===== src/rtl/lfsr_pkg.sv =====
// Shared definitions for the LFSR burst sequencer.
// Contents: controller state type, default feedback taps and default seed.
package lfsr_pkg;

  localparam int unsigned LfsrWidth   = 4;
  localparam int unsigned DefaultCntW = 8;

  // x^4 + x^3 + 1 in this right-shifting form: fb = r[0] ^ r[1], maximal length.
  localparam logic [LfsrWidth-1:0] DefaultTaps = 4'b0011;
  // Any nonzero value works; zero would lock the LFSR.
  localparam logic [LfsrWidth-1:0] DefaultSeed = 4'd1;

  typedef enum logic [1:0] {
    StIdle,
    StRun,
    StDone
  } lfsr_seq_state_t;

endpackage


===== src/rtl/lfsr_seq_ctrl_if.sv =====
// Bundle of the sequencer's configuration, control and stream signals.
// master: sequencer side (drives seed_err, out_valid, out_data, busy, done).
// slave:  user side (drives cfg_we, cfg_seed, start, len, abort, out_ready).
interface lfsr_seq_ctrl_if #(
  parameter int unsigned WIDTH = 4,
  parameter int unsigned CNT_W = 8
);

  logic             cfg_we;
  logic [WIDTH-1:0] cfg_seed;
  logic             seed_err;
  logic             start;
  logic [CNT_W-1:0] len;
  logic             abort;
  logic             out_valid;
  logic             out_ready;
  logic [WIDTH-1:0] out_data;
  logic             busy;
  logic             done;

  modport master (
    input  cfg_we, cfg_seed, start, len, abort, out_ready,
    output seed_err, out_valid, out_data, busy, done
  );

  modport slave (
    output cfg_we, cfg_seed, start, len, abort, out_ready,
    input  seed_err, out_valid, out_data, busy, done
  );

endinterface


===== src/rtl/lfsr_core.sv =====
// Fibonacci LFSR register with parallel load.
// Ports: clk, reset (async, active-low), load/load_val (load has priority),
//        step (advance one state), q (current state).
module lfsr_core import lfsr_pkg::*; #(
  parameter int unsigned      WIDTH        = LfsrWidth,
  parameter logic [WIDTH-1:0] TAPS         = DefaultTaps,
  parameter logic [WIDTH-1:0] DEFAULT_SEED = DefaultSeed
) (
  input  logic             clk,
  input  logic             reset,
  input  logic             load,
  input  logic [WIDTH-1:0] load_val,
  input  logic             step,
  output logic [WIDTH-1:0] q
);

  logic [WIDTH-1:0] lfsr_q, lfsr_d;
  logic             fb;

  always_comb begin
    fb     = ^(lfsr_q & TAPS);
    lfsr_d = lfsr_q;
    if (load) begin
      lfsr_d = load_val;
    end else if (step) begin
      lfsr_d = {fb, lfsr_q[WIDTH-1:1]};
    end
  end

  always_ff @(posedge clk or negedge reset) begin
    if (!reset) begin
      lfsr_q <= DEFAULT_SEED;
    end else begin
      lfsr_q <= lfsr_d;
    end
  end

  assign q = lfsr_q;

endmodule


===== src/rtl/lfsr_seq_ctrl.sv =====
// LFSR burst sequencer: holds a seed, loads it on start and streams exactly
// len LFSR states over valid/ready, then pulses done for one cycle.
// Ports: clk, reset (async, active-low), bus_io (lfsr_seq_ctrl_if.master):
//   cfg_we/cfg_seed -> seed write, seed_err on a rejected zero seed;
//   start/len/abort -> burst control; out_valid/out_ready/out_data -> stream;
//   busy (in RUN), done (one-cycle completion pulse).
module lfsr_seq_ctrl import lfsr_pkg::*; #(
  parameter int unsigned      WIDTH        = LfsrWidth,
  parameter logic [WIDTH-1:0] TAPS         = DefaultTaps,
  parameter int unsigned      CNT_W        = DefaultCntW,
  parameter logic [WIDTH-1:0] DEFAULT_SEED = DefaultSeed
) (
  input logic              clk,
  input logic              reset,
  lfsr_seq_ctrl_if.master  bus_io
);

  lfsr_seq_state_t  state_q, state_d;
  logic [WIDTH-1:0] seed_q, seed_d;
  logic [CNT_W-1:0] cnt_q, cnt_d;
  logic [CNT_W-1:0] len_q, len_d;
  logic             seed_err_q, seed_err_d;
  logic             launch;
  logic             hs;
  logic [WIDTH-1:0] lfsr;

  // A zero-length start skips RUN, so only a nonzero len reloads the LFSR.
  assign launch = (state_q == StIdle) && bus_io.start && (bus_io.len != '0);
  assign hs     = (state_q == StRun) && bus_io.out_ready;

  // Seed register: zero seeds are rejected and flagged one cycle later.
  always_comb begin
    seed_d     = seed_q;
    seed_err_d = 1'b0;
    if (bus_io.cfg_we) begin
      if (bus_io.cfg_seed != '0) begin
        seed_d = bus_io.cfg_seed;
      end else begin
        seed_err_d = 1'b1;
      end
    end
  end

  always_comb begin
    state_d = state_q;
    cnt_d   = cnt_q;
    len_d   = len_q;
    unique case (state_q)
      StIdle: begin
        if (bus_io.start) begin
          if (bus_io.len != '0) begin
            state_d = StRun;
            len_d   = bus_io.len;
            cnt_d   = '0;
          end else begin
            state_d = StDone;
          end
        end
      end
      StRun: begin
        // Abort wins over completion of the last beat.
        if (bus_io.abort) begin
          state_d = StIdle;
          cnt_d   = '0;
        end else if (hs) begin
          cnt_d = cnt_q + CNT_W'(1);
          if (cnt_q == len_q - CNT_W'(1)) begin
            state_d = StDone;
          end
        end
      end
      StDone: begin
        state_d = StIdle;
      end
      default: begin
        state_d = StIdle;
      end
    endcase
  end

  always_ff @(posedge clk or negedge reset) begin
    if (!reset) begin
      state_q    <= StIdle;
      seed_q     <= DEFAULT_SEED;
      cnt_q      <= '0;
      len_q      <= '0;
      seed_err_q <= 1'b0;
    end else begin
      state_q    <= state_d;
      seed_q     <= seed_d;
      cnt_q      <= cnt_d;
      len_q      <= len_d;
      seed_err_q <= seed_err_d;
    end
  end

  lfsr_core #(
    .WIDTH        (WIDTH),
    .TAPS         (TAPS),
    .DEFAULT_SEED (DEFAULT_SEED)
  ) u_core (
    .clk      (clk),
    .reset    (reset),
    .load     (launch),
    .load_val (seed_q),
    .step     (hs),
    .q        (lfsr)
  );

  assign bus_io.out_valid = (state_q == StRun);
  assign bus_io.busy      = (state_q == StRun);
  assign bus_io.done      = (state_q == StDone);
  assign bus_io.out_data  = lfsr;
  assign bus_io.seed_err  = seed_err_q;

endmodule


===== src/flat_wrapper.sv =====
// flat-port wrapper written by rule: the top's interface ports become plain ports
module lfsr_seq_ctrl_flat import lfsr_pkg::*;
#(
  parameter int unsigned      WIDTH        = LfsrWidth,
  parameter logic [WIDTH-1:0] TAPS         = DefaultTaps,
  parameter int unsigned      CNT_W        = DefaultCntW,
  parameter logic [WIDTH-1:0] DEFAULT_SEED = DefaultSeed
)
  (clk, reset, bus_io_cfg_we, bus_io_cfg_seed, bus_io_start, bus_io_len, bus_io_abort, bus_io_out_ready, bus_io_seed_err, bus_io_out_valid, bus_io_out_data, bus_io_busy, bus_io_done);
  lfsr_seq_ctrl_if #(.WIDTH(WIDTH), .CNT_W(CNT_W)) bus_io_i ();
  input logic clk;
  input logic reset;
  input wire logic [$bits(bus_io_i.cfg_we)-1:0] bus_io_cfg_we;
  input wire logic [$bits(bus_io_i.cfg_seed)-1:0] bus_io_cfg_seed;
  input wire logic [$bits(bus_io_i.start)-1:0] bus_io_start;
  input wire logic [$bits(bus_io_i.len)-1:0] bus_io_len;
  input wire logic [$bits(bus_io_i.abort)-1:0] bus_io_abort;
  input wire logic [$bits(bus_io_i.out_ready)-1:0] bus_io_out_ready;
  output wire logic [$bits(bus_io_i.seed_err)-1:0] bus_io_seed_err;
  output wire logic [$bits(bus_io_i.out_valid)-1:0] bus_io_out_valid;
  output wire logic [$bits(bus_io_i.out_data)-1:0] bus_io_out_data;
  output wire logic [$bits(bus_io_i.busy)-1:0] bus_io_busy;
  output wire logic [$bits(bus_io_i.done)-1:0] bus_io_done;
  assign bus_io_i.cfg_we = bus_io_cfg_we;
  assign bus_io_i.cfg_seed = bus_io_cfg_seed;
  assign bus_io_i.start = bus_io_start;
  assign bus_io_i.len = bus_io_len;
  assign bus_io_i.abort = bus_io_abort;
  assign bus_io_i.out_ready = bus_io_out_ready;
  assign bus_io_seed_err = bus_io_i.seed_err;
  assign bus_io_out_valid = bus_io_i.out_valid;
  assign bus_io_out_data = bus_io_i.out_data;
  assign bus_io_busy = bus_io_i.busy;
  assign bus_io_done = bus_io_i.done;
  lfsr_seq_ctrl #(.WIDTH(WIDTH), .TAPS(TAPS), .CNT_W(CNT_W), .DEFAULT_SEED(DEFAULT_SEED)) u_core (.clk(clk), .reset(reset), .bus_io(bus_io_i));
endmodule

===== config.mk =====
export PLATFORM = ihp-sg13g2
export DESIGN_NAME = lfsr_seq_ctrl_flat
export DESIGN_NICKNAME = d
export VERILOG_FILES = /design/src/rtl/lfsr_pkg.sv /design/src/rtl/lfsr_seq_ctrl_if.sv /design/src/rtl/lfsr_core.sv /design/src/rtl/lfsr_seq_ctrl.sv /design/src/flat_wrapper.sv
export SDC_FILE = /design/constraint.sdc
export NUM_CORES = 1
export LEC_CHECK = 0
export ABC_AREA = 1
export BUFFER_PORTS_ARGS = -buffer_cell sg13g2_buf_2
export CORE_AREA = 24 24 92 102
export DETAILED_ROUTE_END_ITERATION = 7
export DIE_AREA = 0 0 116 126
export PLACE_DENSITY = 0.75
export SLEW_MARGIN = 10
export SYNTH_ARGS = -nofsm -noshare
export SYNTH_HDL_FRONTEND = slang
export SYNTH_HIERARCHICAL = 1
export SYNTH_SLANG_ARGS = --single-unit

===== constraint.sdc =====
create_clock -name clk -period 1.45 [get_ports clk]
set_input_delay 0.145 -clock clk [delete_from_list [all_inputs] [get_ports clk]]
set_output_delay 0.145 -clock clk [all_outputs]
set_load 0.005 [all_outputs]

==> summary.txt, run 1 <==
Outcome
  • Status: completed

Global route
  • First-pass GRT wire length: 7.94 mm
  • Vias in the first global route: approximately 1300
  • All-Layer GR Usage: 0.0476
  • Initial antenna violation count: 0
  • Remaining Overflow, GRT: 0
  • Largest net degree at the start of global routing: 9

Power
  • Max VDD drop: 0.0115 V
  • Leakage: 126 nW
  • Pwr per Cell Area: 805 nW/um^2

Clock tree
  • Clock Latency Late Sink: 0.19 ns
  • Root Buffer: buf_4
  • Post-cts sizing count: 0
  • Cts bufs inserted: 5
  • CTS tree: built
  • Setup Fix Bufs, Post-CTS: 0
  • H-tree depth: 2
  • CTS max path bufs: 2
  • CTS Hold Bufs: 0
  • Clock-pin slew on the worst setup and hold paths: 0.05 ns
  • Clock Sinks: 27

Critical path
  • FF-to-FF setup slack: 0.14 ns
  • Worst R2R Path Depth: 12
  • FF-to-FF End: u_core/state_q[0]
  • Req. time, crit path: 1.53 ns
  • Worst path top cell family by delay: simple AND/OR/NAND/NOR gates
  • Crit start category: register
  • Slowest-stage cell, CP: dfrbpq_1
  • Setup CP Type: reg -> reg
  • Crit end category: register
  • Stages on the worst setup path: 12
  • Crit path buf inv count: 0
  • CP Max Fanout: 5
  • FF-to-FF Start: u_core/len_q[0]
  • CP cell instances: nor2_2, nand3_1, nor2b_2, nand3_1, nand3_1, nand2_1, nor2b_1, nand2_1, nand2_1, nand2_2, nand2_2, nand2_2
  • Slowest Stage Delay on Critical Path: between 0.2 and 0.25 ns
  • Arr. time, crit path: 1.38 ns

Detailed routing
  • Vias per cell: 5.61
  • DRC viols: 0
  • ANT nets after route: 0
  • Final wirelength: 4.74 mm
  • DR pass1 iterations: 4
  • Routed vias: 1325
  • Post-detailed-route wirelength per cell: 20.1 um
  • DR iter-0 viols: 93

Hold path
  • Hold path depth: 2
  • Worst min path class: in -> reg
  • Hold_sp: bus_io_cfg_seed[0]
  • Min-Delay Endpoint: u_core/seed_q[0]

Logic synthesis
  • Post-synthesis cell count: 200
  • Post-synthesis register bit count: 27
  • Mean Syn Cell Area: 13.6 um^2
  • Post-synthesis sequential area ratio: 0.485
  • Synth warn: 5
  • Cell variety after synth: 21
  • Mapped Nets: 218
  • Post-Syn Area: roughly 2700 um^2

Job
  • # Max-Cap Violations: 0

STA
  • Fin. Hold Viols: 0
  • Fin. max-slew vios: 0
  • Crit path time final: ~1.3 ns
  • RSZ-0062 raised after global routing: false
  • Worst slew pin tran: 0.310 ns
  • TNS Setup: 0 ns
  • Fin crit share: 0.901
  • Clk_skew: about 0.0054 ns
  • Max-fanout violation count: 0
  • WHS: 0.0986 ns
  • Setup violators final: 0
  • Max Freq: about 770 MHz
  • Rel. slew slack: 0.876

Die
  • Number of core rows: 19
  • Die X-Extent: around 120 um
  • Core area: 4860 um^2
  • Die Y: 126 um
  • Die ar.: 14600 um^2
  • Initial Utilization: 0.561
  • N_taps: 0
  • Top-Level Pins: 26

Cells and area
  • FF+latch area: 1320 um^2
  • Share of post-route cells with drive strength above 1: 0.182
  • Fin nets: 255
  • Multi-input logic area: 1180 um^2
  • Layout area overhead: 12.6%
  • Filler cells: 257
  • Antenna cell count: 0

Place
  • IO Port Bufs: 25
  • HPWL after DPL: ~4.0 mm
  • Routability cong.: 0.533
[state kept, by name, summed over array words and instances (netlist names)]
| signal | count |
|---|---|
| u_core/u_core/q | 4 |
| u_core/bus_io.seed_err | 1 |
| u_core/cnt_q | 8 |
| u_core/len_q | 8 |
| u_core/state_q | 2 |
| u_core/seed_q | 4 |
[final cells by class]
class / instances / share of cell area
sequential: 27 / 0.431
timing repair buffer: 32 / 0.0916
clock inverter: 1 / 0.00177
multi-input combinational: 132 / 0.383
clock buffer: 5 / 0.0236
inverter: 39 / 0.0691
[cell usage after synthesis]
master | instances | share of area
a22oi_1 | 2 | 0.0080
nor3_2 | 1 | 0.0060
buf_1 | 2 | 0.0053
nand2_1 | 46 | 0.12
nor2b_1 | 5 | 0.017
xor2_1 | 1 | 0.0053
nor2_2 | 5 | 0.020
inv_1 | 39 | 0.078
nand3_1 | 14 | 0.047
nand2b_1 | 1 | 0.0033
xnor2_1 | 7 | 0.037
nand4_1 | 4 | 0.016
nor2_1 | 17 | 0.045
mux2_1 | 1 | 0.0067
dfrbpq_1 | 27 | 0.49
o21ai_1 | 15 | 0.050
a21oi_1 | 6 | 0.020
nor2b_2 | 1 | 0.0047
nand2_2 | 3 | 0.012
a21oi_2 | 1 | 0.0053
nor3_1 | 2 | 0.0067
[layer usage]
layer,track usage,wire [um]
Metal5,0,0
Metal4,0.000645,121
Metal3,0.0659,1910
Metal2,0.133,2710
[worst max-delay path by stage]
| stage | from | endpoint | slack, ns |
|---|---|---|---|
| after global routing | u_core/len_q[0] | u_core/state_q[0] | 0.0009 |
| after global placement | u_core/len_q[0] | u_core/state_q[0] | 0.20 |
| final | u_core/len_q[0] | u_core/state_q[0] | 0.14 |
| after detailed placement | u_core/len_q[0] | u_core/state_q[0] | 0.19 |
| after CTS | u_core/len_q[0] | u_core/state_q[0] | 0.16 |
| after floorplan | u_core/state_q[1] | u_core/u_core/q[0] | 0.26 |
[layout by cell type (no fill, tap or decap)]
cell and count:
nor2_2 5, o21ai_1 15, a22oi_1 2, mux2_1 1, dfrbpq_1 27, a21oi_1 6, nand2_1 46, nand2_2 3
nor3_1 2, nor2b_1 5, xnor2_1 7, nor2_1 17, buf_1 5, xor2_1 1, buf_2 27, buf_4 5
inv_1 40, nand2b_1 1, nand3_1 14, nand4_1 4, nor2b_2 1, nor3_2 1, a21oi_2 1
[cell families (layout without fill, tap and decap cells)]
group	Yosys count	in the layout	share of synthesized area
flip-flops	27	27	0.485
buffers and inverters	41	77	0.0832
XOR/XNOR	8	8	0.0426
AO/OA/AOI/OAI	24	24	0.0831
AND/OR/NAND/NOR	99	99	0.299
multiplexers	1	1	0.00665
[report_power, final]
part,internal [W],switching [W]
combinational,0.000332,0.000448
clock,0.000130,0.000149
sequential,0.00129,0.000122
[worst register-to-register path, stage by stage, from the launching register on]
cell and delay (ns):
dfrbpq_1 0.23, nor2_2 0.10, nand3_1 0.15, nor2b_2 0.08, nand3_1 0.14, nand3_1 0.08, nand2_1 0.06, nor2b_1 0.07
nand2_1 0.07, nand2_1 0.05, nand2_2 0.07, nand2_2 0.05, nand2_2 0.05
[metrics by stage]
| stage | total power, W | setup slack [ns] | cell area [um^2] | utilization | std cells |
|---|---|---|---|---|---|
| after floorplan | 0.00196 | 0.255 | 2730 | - | 200 |
| after global placement | 0.00217 | 0.202 | 2990 | 0.616 | 230 |
| after detailed placement | 0.00221 | 0.187 | 2990 | 0.616 | 230 |
| after CTS | 0.00249 | 0.156 | 3070 | 0.632 | 236 |
| after global routing | 0.00265 | 0.000895 | 3070 | 0.632 | 236 |
| final | 0.00247 | 0.144 | 3070 | 0.632 | 236 |
Power figures use the tool's default switching activity.
==> inputs of run 2 (changes only) <==
--- a/config.mk
+++ b/config.mk
@@ -7,10 +7,10 @@
 export LEC_CHECK = 0
 export ABC_AREA = 1
 export BUFFER_PORTS_ARGS = -buffer_cell sg13g2_buf_2
-export CORE_AREA = 24 24 92 102
+export CORE_AREA = 25 25 93 103
 export DETAILED_ROUTE_END_ITERATION = 7
-export DIE_AREA = 0 0 116 126
-export PLACE_DENSITY = 0.75
+export DIE_AREA = 0 0 118 128
+export PLACE_DENSITY = 0.84
 export SLEW_MARGIN = 10
 export SYNTH_ARGS = -nofsm -noshare
 export SYNTH_HDL_FRONTEND = slang
==> constraint.sdc (replaced) <==
create_clock -name clk -period 1.45 [get_ports clk]
set_input_delay 0.145 -clock clk [delete_from_list [all_inputs] [get_ports clk]]
set_output_delay 0.145 -clock clk [all_outputs]
set_load 0.01 [all_outputs]
==> summary.txt, run 2 (synthesis gave the netlist of run 1 again) <==
STA
  • Max-fanout violation count: 0
  • Crit path time final: 1.22 ns
  • TNS Setup: 0 ns
  • Clk_skew: 0.00129 ns
  • RSZ-0062 raised after global routing: false
  • Fin. Hold Viols: 0
  • Fin. max-slew vios: 0
  • Setup violators final: 0
  • Fin crit share: 0.840
  • Rel. slew slack: 0.880
  • Max Freq: between 800 and 900 MHz
  • Worst slew pin tran: 0.301 ns

Detailed routing
  • Final wirelength: approximately 4.3 mm
  • DR iter-0 viols: 99
  • ANT nets after route: 0
  • DR pass1 iterations: 4
  • DRC viols: 0
  • Post-detailed-route wirelength per cell: 18.5 um
  • Vias per cell: approximately 5.3
  • Routed vias: 1243

Clock tree
  • CTS max path bufs: 2
  • Post-cts sizing count: 0
  • Clock Sinks: 27
  • CTS Hold Bufs: 0
  • CTS tree: built
  • Setup Fix Bufs, Post-CTS: 0
  • Cts bufs inserted: 5
  • H-tree depth: 2
  • Clock Latency Late Sink: about 0.19 ns
  • Clock-pin slew on the worst setup and hold paths: 0.04 ns
  • Root Buffer: buf_4

Global route
  • First-pass GRT wire length: 7.22 mm
  • Vias in the first global route: between 1000 and 1500
  • All-Layer GR Usage: 0.0437
  • Remaining Overflow, GRT: 0
  • Initial antenna violation count: 0
  • Largest net degree at the start of global routing: 9

Hold path
  • Worst min path class: in -> reg

Die
  • Die Y: 128 um
  • Core area: between 5000 and 6000 um^2
  • N_taps: 0
  • Die ar.: between 15000 and 20000 um^2
  • Number of core rows: 20
  • Die X-Extent: 118 um
  • Top-Level Pins: 26
  • Initial Utilization: 0.537

Power
  • Pwr per Cell Area: 799 nW/um^2
  • Max VDD drop: 0.0122 V
  • Leakage: 139 nW

Cells and area
  • Layout area overhead: 12.0%
  • Top flop regs: u_core/cnt_q x8, u_core/len_q x8
  • Filler cells: ~290
  • Commonest non-fill, non-tap cell in the layout: nand2_1
  • Share of post-route cells with drive strength above 1: 0.179
  • Final Cell Area: 3060 um^2
  • Multi-input logic area: 1180 um^2
  • FF+latch area: ~1300 um^2
  • Fin nets: between 200 and 300
  • Antenna cell count: 0
  • Most frequent cells in the layout: 46 x nand2_1, 40 x inv_1, 27 x dfrbpq_1

Place
  • Routability cong.: 0.497
  • Dpl cell area: 2980 um^2
  • IO Port Bufs: 25
  • HPWL after DPL: ~3.6 mm

Critical path
  • Slowest Stage Delay on Critical Path: ~0.22 ns
  • Arr. time, crit path: 1.30 ns
  • Setup CP Type: reg -> reg
  • Top cell by count, worst path: nand2_2
  • Req. time, crit path: ~1.5 ns
  • Slowest-stage cell, CP: dfrbpq_1
  • Crit start category: register
  • Crit end category: register
  • CP Max Fanout: 5
  • CP cell instances: nor2_2, nand3_1, nor2b_2, nand3_1, xnor2_1, nor2_1, nand2_1, nand2_1, nand2_2, nand2_2, nand2_2

Job
  • # Max-Cap Violations: 0

Outcome
  • Status: completed
-- run 2: cell count changes in the layout (fill, tap and decap cells not counted), sizes merged --
| cell | before | now |
|---|---|---|
| buf | 37 | 35 |
-- run 2: worst max-delay path, delay by kind of cell (launching register included) --
kind             cells  cell delay, ns
AND/OR/NAND/NOR     10            0.77
flip-flops           1            0.22
XOR/XNOR             1            0.13
-- run 2: cell type report --
cell class / instances / share of cell area
clock buffers: 5 / 0.0238
clock inverters: 1 / 0.00178
inverters: 39 / 0.0695
multi-input cells: 132 / 0.385
flip-flops and latches: 27 / 0.433
repair buffers: 30 / 0.0867
-- run 2: final timing paths --
| path | from | depth (start not counted) | slack, ns | end |
|---|---|---|---|---|
| setup reg to reg | u_core/len_q[0] | 11 | 0.23 | u_core/state_q[0] |
| min in group asynchronous | reset | 1 | 0.20 | u_core/len_q[3] |
| hold / removal | bus_io_cfg_seed[0] | 2 | 0.10 | u_core/seed_q[0] |
| setup / recovery | u_core/len_q[0] | 11 | 0.23 | u_core/state_q[0] |
| max in group asynchronous | reset | 3 | 0.84 | u_core/u_core/q[2] |
| hold reg to reg | u_core/seed_q[3] | 2 | 0.30 | u_core/seed_q[3] |
-- run 2: stage by stage --
step	util	worst slack, ns	hold WS (ns)	instances	power [W]
2_1_floorplan	-	0.255	0.226	200	0.00197
3_3_place_gp	0.586	0.297	0.278	228	0.00217
3_5_place_dp	0.586	0.244	0.287	228	0.00219
4_1_cts	0.601	0.232	0.0967	234	0.00246
5_1_grt	0.601	0.0652	0.0955	234	0.00261
6_report	0.601	0.231	0.102	234	0.00244
-- run 2: report_power, final --
| group | switching, W | internal (W) | total (W) |
|---|---|---|---|
| sequential | 0.000119 | 0.00129 | 0.00141 |
| clock | 0.000143 | 0.000129 | 0.000273 |
| combinational | 0.000430 | 0.000327 | 0.000757 |
| total | 0.000692 | 0.00175 | 0.00244 |
-- run 2: routing by layer --
layer	wire [um]	share of wire	vias up	track usage
Metal1	-	-	711	-
Metal3	1840	0.42	14	0.0691
Metal5	0	0	-	0
Metal2	2420	0.56	518	0.110
Metal4	82	0.019	0	0.00128
==> inputs of run 3 (changes only) <==
--- a/config.mk
+++ b/config.mk
@@ -7,10 +7,10 @@
 export LEC_CHECK = 0
 export ABC_AREA = 1
 export BUFFER_PORTS_ARGS = -buffer_cell sg13g2_buf_2
-export CORE_AREA = 25 25 93 103
+export CORE_AREA = 25 25 96 106
 export DETAILED_ROUTE_END_ITERATION = 7
-export DIE_AREA = 0 0 118 128
-export PLACE_DENSITY = 0.84
+export DIE_AREA = 0 0 121 131
+export PLACE_DENSITY = 0.82
 export SLEW_MARGIN = 10
 export SYNTH_ARGS = -nofsm -noshare
 export SYNTH_HDL_FRONTEND = slang
==> constraint.sdc (replaced) <==
create_clock -name clk -period 1.1 [get_ports clk]
set_input_delay 0.11 -clock clk [delete_from_list [all_inputs] [get_ports clk]]
set_output_delay 0.11 -clock clk [all_outputs]
set_load 0.01 [all_outputs]
==> summary.txt, run 3 (synthesis gave the netlist of run 1 again) <==
Die
  • Die X-Extent: 121 um
  • Initial Utilization: 0.487
  • Number of core rows: 21
  • Die ar.: 15900 um^2
  • Die Y: 131 um
  • Core area: approximately 5600 um^2
  • N_taps: 0
  • Top-Level Pins: 26

Power
  • Net Sw Power: 0.00102 W
  • Pwr per Cell Area: 1040 nW/um^2
  • Reg power frac: 0.529
  • Max VDD drop: 0.00797 V
  • Internal Pwr Total: around 0.0025 W
  • Net Sw Frac: 0.293
  • Combinational Power Share: 0.367
  • Leakage: 152 nW
  • Clock power share: 0.103

Outcome
  • Status: complete, but fails checks
  • Failing checks: setup timing

Detailed routing
  • Routed vias: 1388
  • Post-detailed-route wirelength per cell: 18.2 um
  • Metal3 WL: 1.96 mm
  • DR pass1 iterations: 4
  • Final wirelength: 4.87 mm
  • Metal4 routed WL: slightly below 200 um
  • DRC viols: 0
  • ANT nets after route: 0
  • Metal2 wire length: 2.71 mm
  • DR iter-0 viols: approximately 80
  • Vias per cell: 5.18

STA
  • Rel. slew slack: 0.875
  • Fin. max-slew vios: 0
  • RSZ-0062 raised after global routing: true
  • Clk_skew: around 0.0053 ns
  • Crit path time final: about 1.2 ns
  • Max-fanout violation count: 0
  • Fin. Hold Viols: 0
  • Max Freq: 834 MHz
  • Setup violators final: 2
  • Fin crit share: 1.09
  • Final worst slack: -0.0984 ns
  • Worst slew pin tran: about 0.31 ns

Critical path
  • Worst path top cell family by delay: simple AND/OR/NAND/NOR gates
  • Slowest-stage cell, CP: dfrbpq_2
  • Req. time, crit path: 1.18 ns
  • CP Max Fanout: 4
  • Worst R2R Path Depth: 12
  • FF-to-FF setup slack: -0.1 ns
  • Arr. time, crit path: 1.28 ns
  • Top cell by count, worst path: nand2_2
  • FF-to-FF Start: u_core/len_q[1]
  • Crit start category: register
  • Crit path buf inv count: 0
  • FF-to-FF End: u_core/state_q[0]
  • Slowest Stage Delay on Critical Path: 0.20 ns
  • Crit end category: register
  • CP cell instances: nor2_2, nand3_1, nor2b_2, nand3_1, nand3_1, nand2_1, nor2b_1, nand2_2, nand2_2, nand2_2, nand2_2, nand2_2
  • Setup CP Type: reg -> reg

Global route
  • Largest net degree at the start of global routing: 9
  • Remaining Overflow, GRT: 0
  • All-Layer GR Usage: 0.0454
  • Initial antenna violation count: 0
  • Vias in the first global route: approximately 1500
  • First-pass GRT wire length: 8.19 mm

Cells and area
  • Fin util: 0.603
  • Commonest non-fill, non-tap cell in the layout: nand2_1
  • Fin cells: 268
  • Fin nets: about 290
  • Antenna cell count: 0
  • Layout area overhead: 23.8%
  • Top flop regs: u_core/cnt_q x8, u_core/len_q x8
  • Most frequent cells in the layout: 40 x nand2_1, 35 x inv_1, 34 x buf_1
  • Share of post-route cells with drive strength above 1: 0.254

Place
  • HPWL after DPL: 3.94 mm
  • Routability cong.: ~0.48
  • Dpl cells: 255
  • IO Port Bufs: 25

Clock tree
  • Cts bufs inserted: 5
  • Clock Latency Late Sink: 0.19 ns
  • CTS tree: built
  • Root Buffer: buf_4
  • H-tree depth: 2
  • CTS max path bufs: 2
  • Clock-pin slew on the worst setup and hold paths: 0.05 ns
  • Clock Sinks: 27

Hold path
  • Hold_sp: bus_io_cfg_seed[0]
  • Min-Delay Endpoint: u_core/seed_q[0]
  • Hold path depth: 2
  • Worst min path class: in -> reg

Job
  • # Max-Cap Violations: 0
==> run 3: cell types whose count changed in the layout (fill, tap and decap cells not counted), moves of 6 or more <==
cell / before / now
buf_1: 4 / 34
nand2_1: 46 / 40
nand2_2: 3 / 9
nor2_1: 17 / 11
nor2_2: 5 / 11
==> run 3: worst max path at each step <==
stage,to,cells after the start,startpoint,slack [ns]
final,u_core/state_q[0],12,u_core/len_q[1],-0.1
after global routing,u_core/state_q[0],13,u_core/len_q[1],-0.21
after CTS,u_core/state_q[0],13,u_core/len_q[0],-0.08
after detailed placement,u_core/state_q[0],11,u_core/len_q[0],-0.08
after global placement,u_core/state_q[0],11,u_core/len_q[0],-0.03
after floorplan,u_core/state_q[0],11,u_core/len_q[0],0.008
==> run 3: timing repair <==
action	4_1_cts	5_1_grt
pin swaps	2	9
hold buffers	0	0
setup endpoints to repair	3	14
gates resized for setup	4	17
setup buffers	1	6
==> run 3: stage by stage <==
stage	TNS [ns]	power [W]	worst slack [ns]	hold WS, ns	area [um^2]
after global placement	-0.0455	0.00300	-0.0273	0.258	3180
after detailed placement	-0.160	0.00304	-0.0848	0.267	3180
final	-0.191	0.00350	-0.0984	0.0651	3380
after floorplan	0	0.00261	0.00758	0.191	2730
after global routing	-0.631	0.00375	-0.213	0.0547	3380
after CTS	-0.159	0.00342	-0.0818	0.0580	3280
==> run 3: area by class of cell <==
type	instances	area (um^2)
multi-input combinational	132	1220
inverter	39	221
clock buffer	5	72.6
sequential	27	1330
clock inverter	1	5.44
fill	327	2220
timing repair buffer	64	524
==> run 3: power by group through the flow <==
| stage | combinational [W] | sequential (W) | clock [W] |
|---|---|---|---|
| 5_1_grt | 0.00146 | 0.00188 | 0.000414 |
| 3_5_place_dp | 0.00119 | 0.00185 | 0 |
| 4_1_cts | 0.00121 | 0.00184 | 0.000375 |
| 2_1_floorplan | 0.000760 | 0.00185 | 0 |
| 3_3_place_gp | 0.00117 | 0.00184 | 0 |
| 6_report | 0.00128 | 0.00185 | 0.000361 |
==> run 3: per-layer routing <==
| metal | share of wire | up-vias | track usage |
|---|---|---|---|
| Metal5 | 0 | - | 0 |
| Metal4 | 0.040 | 0 | 0.00174 |
| Metal3 | 0.40 | 38 | 0.0725 |
| Metal2 | 0.56 | 570 | 0.111 |
| Metal1 | - | 780 | - |
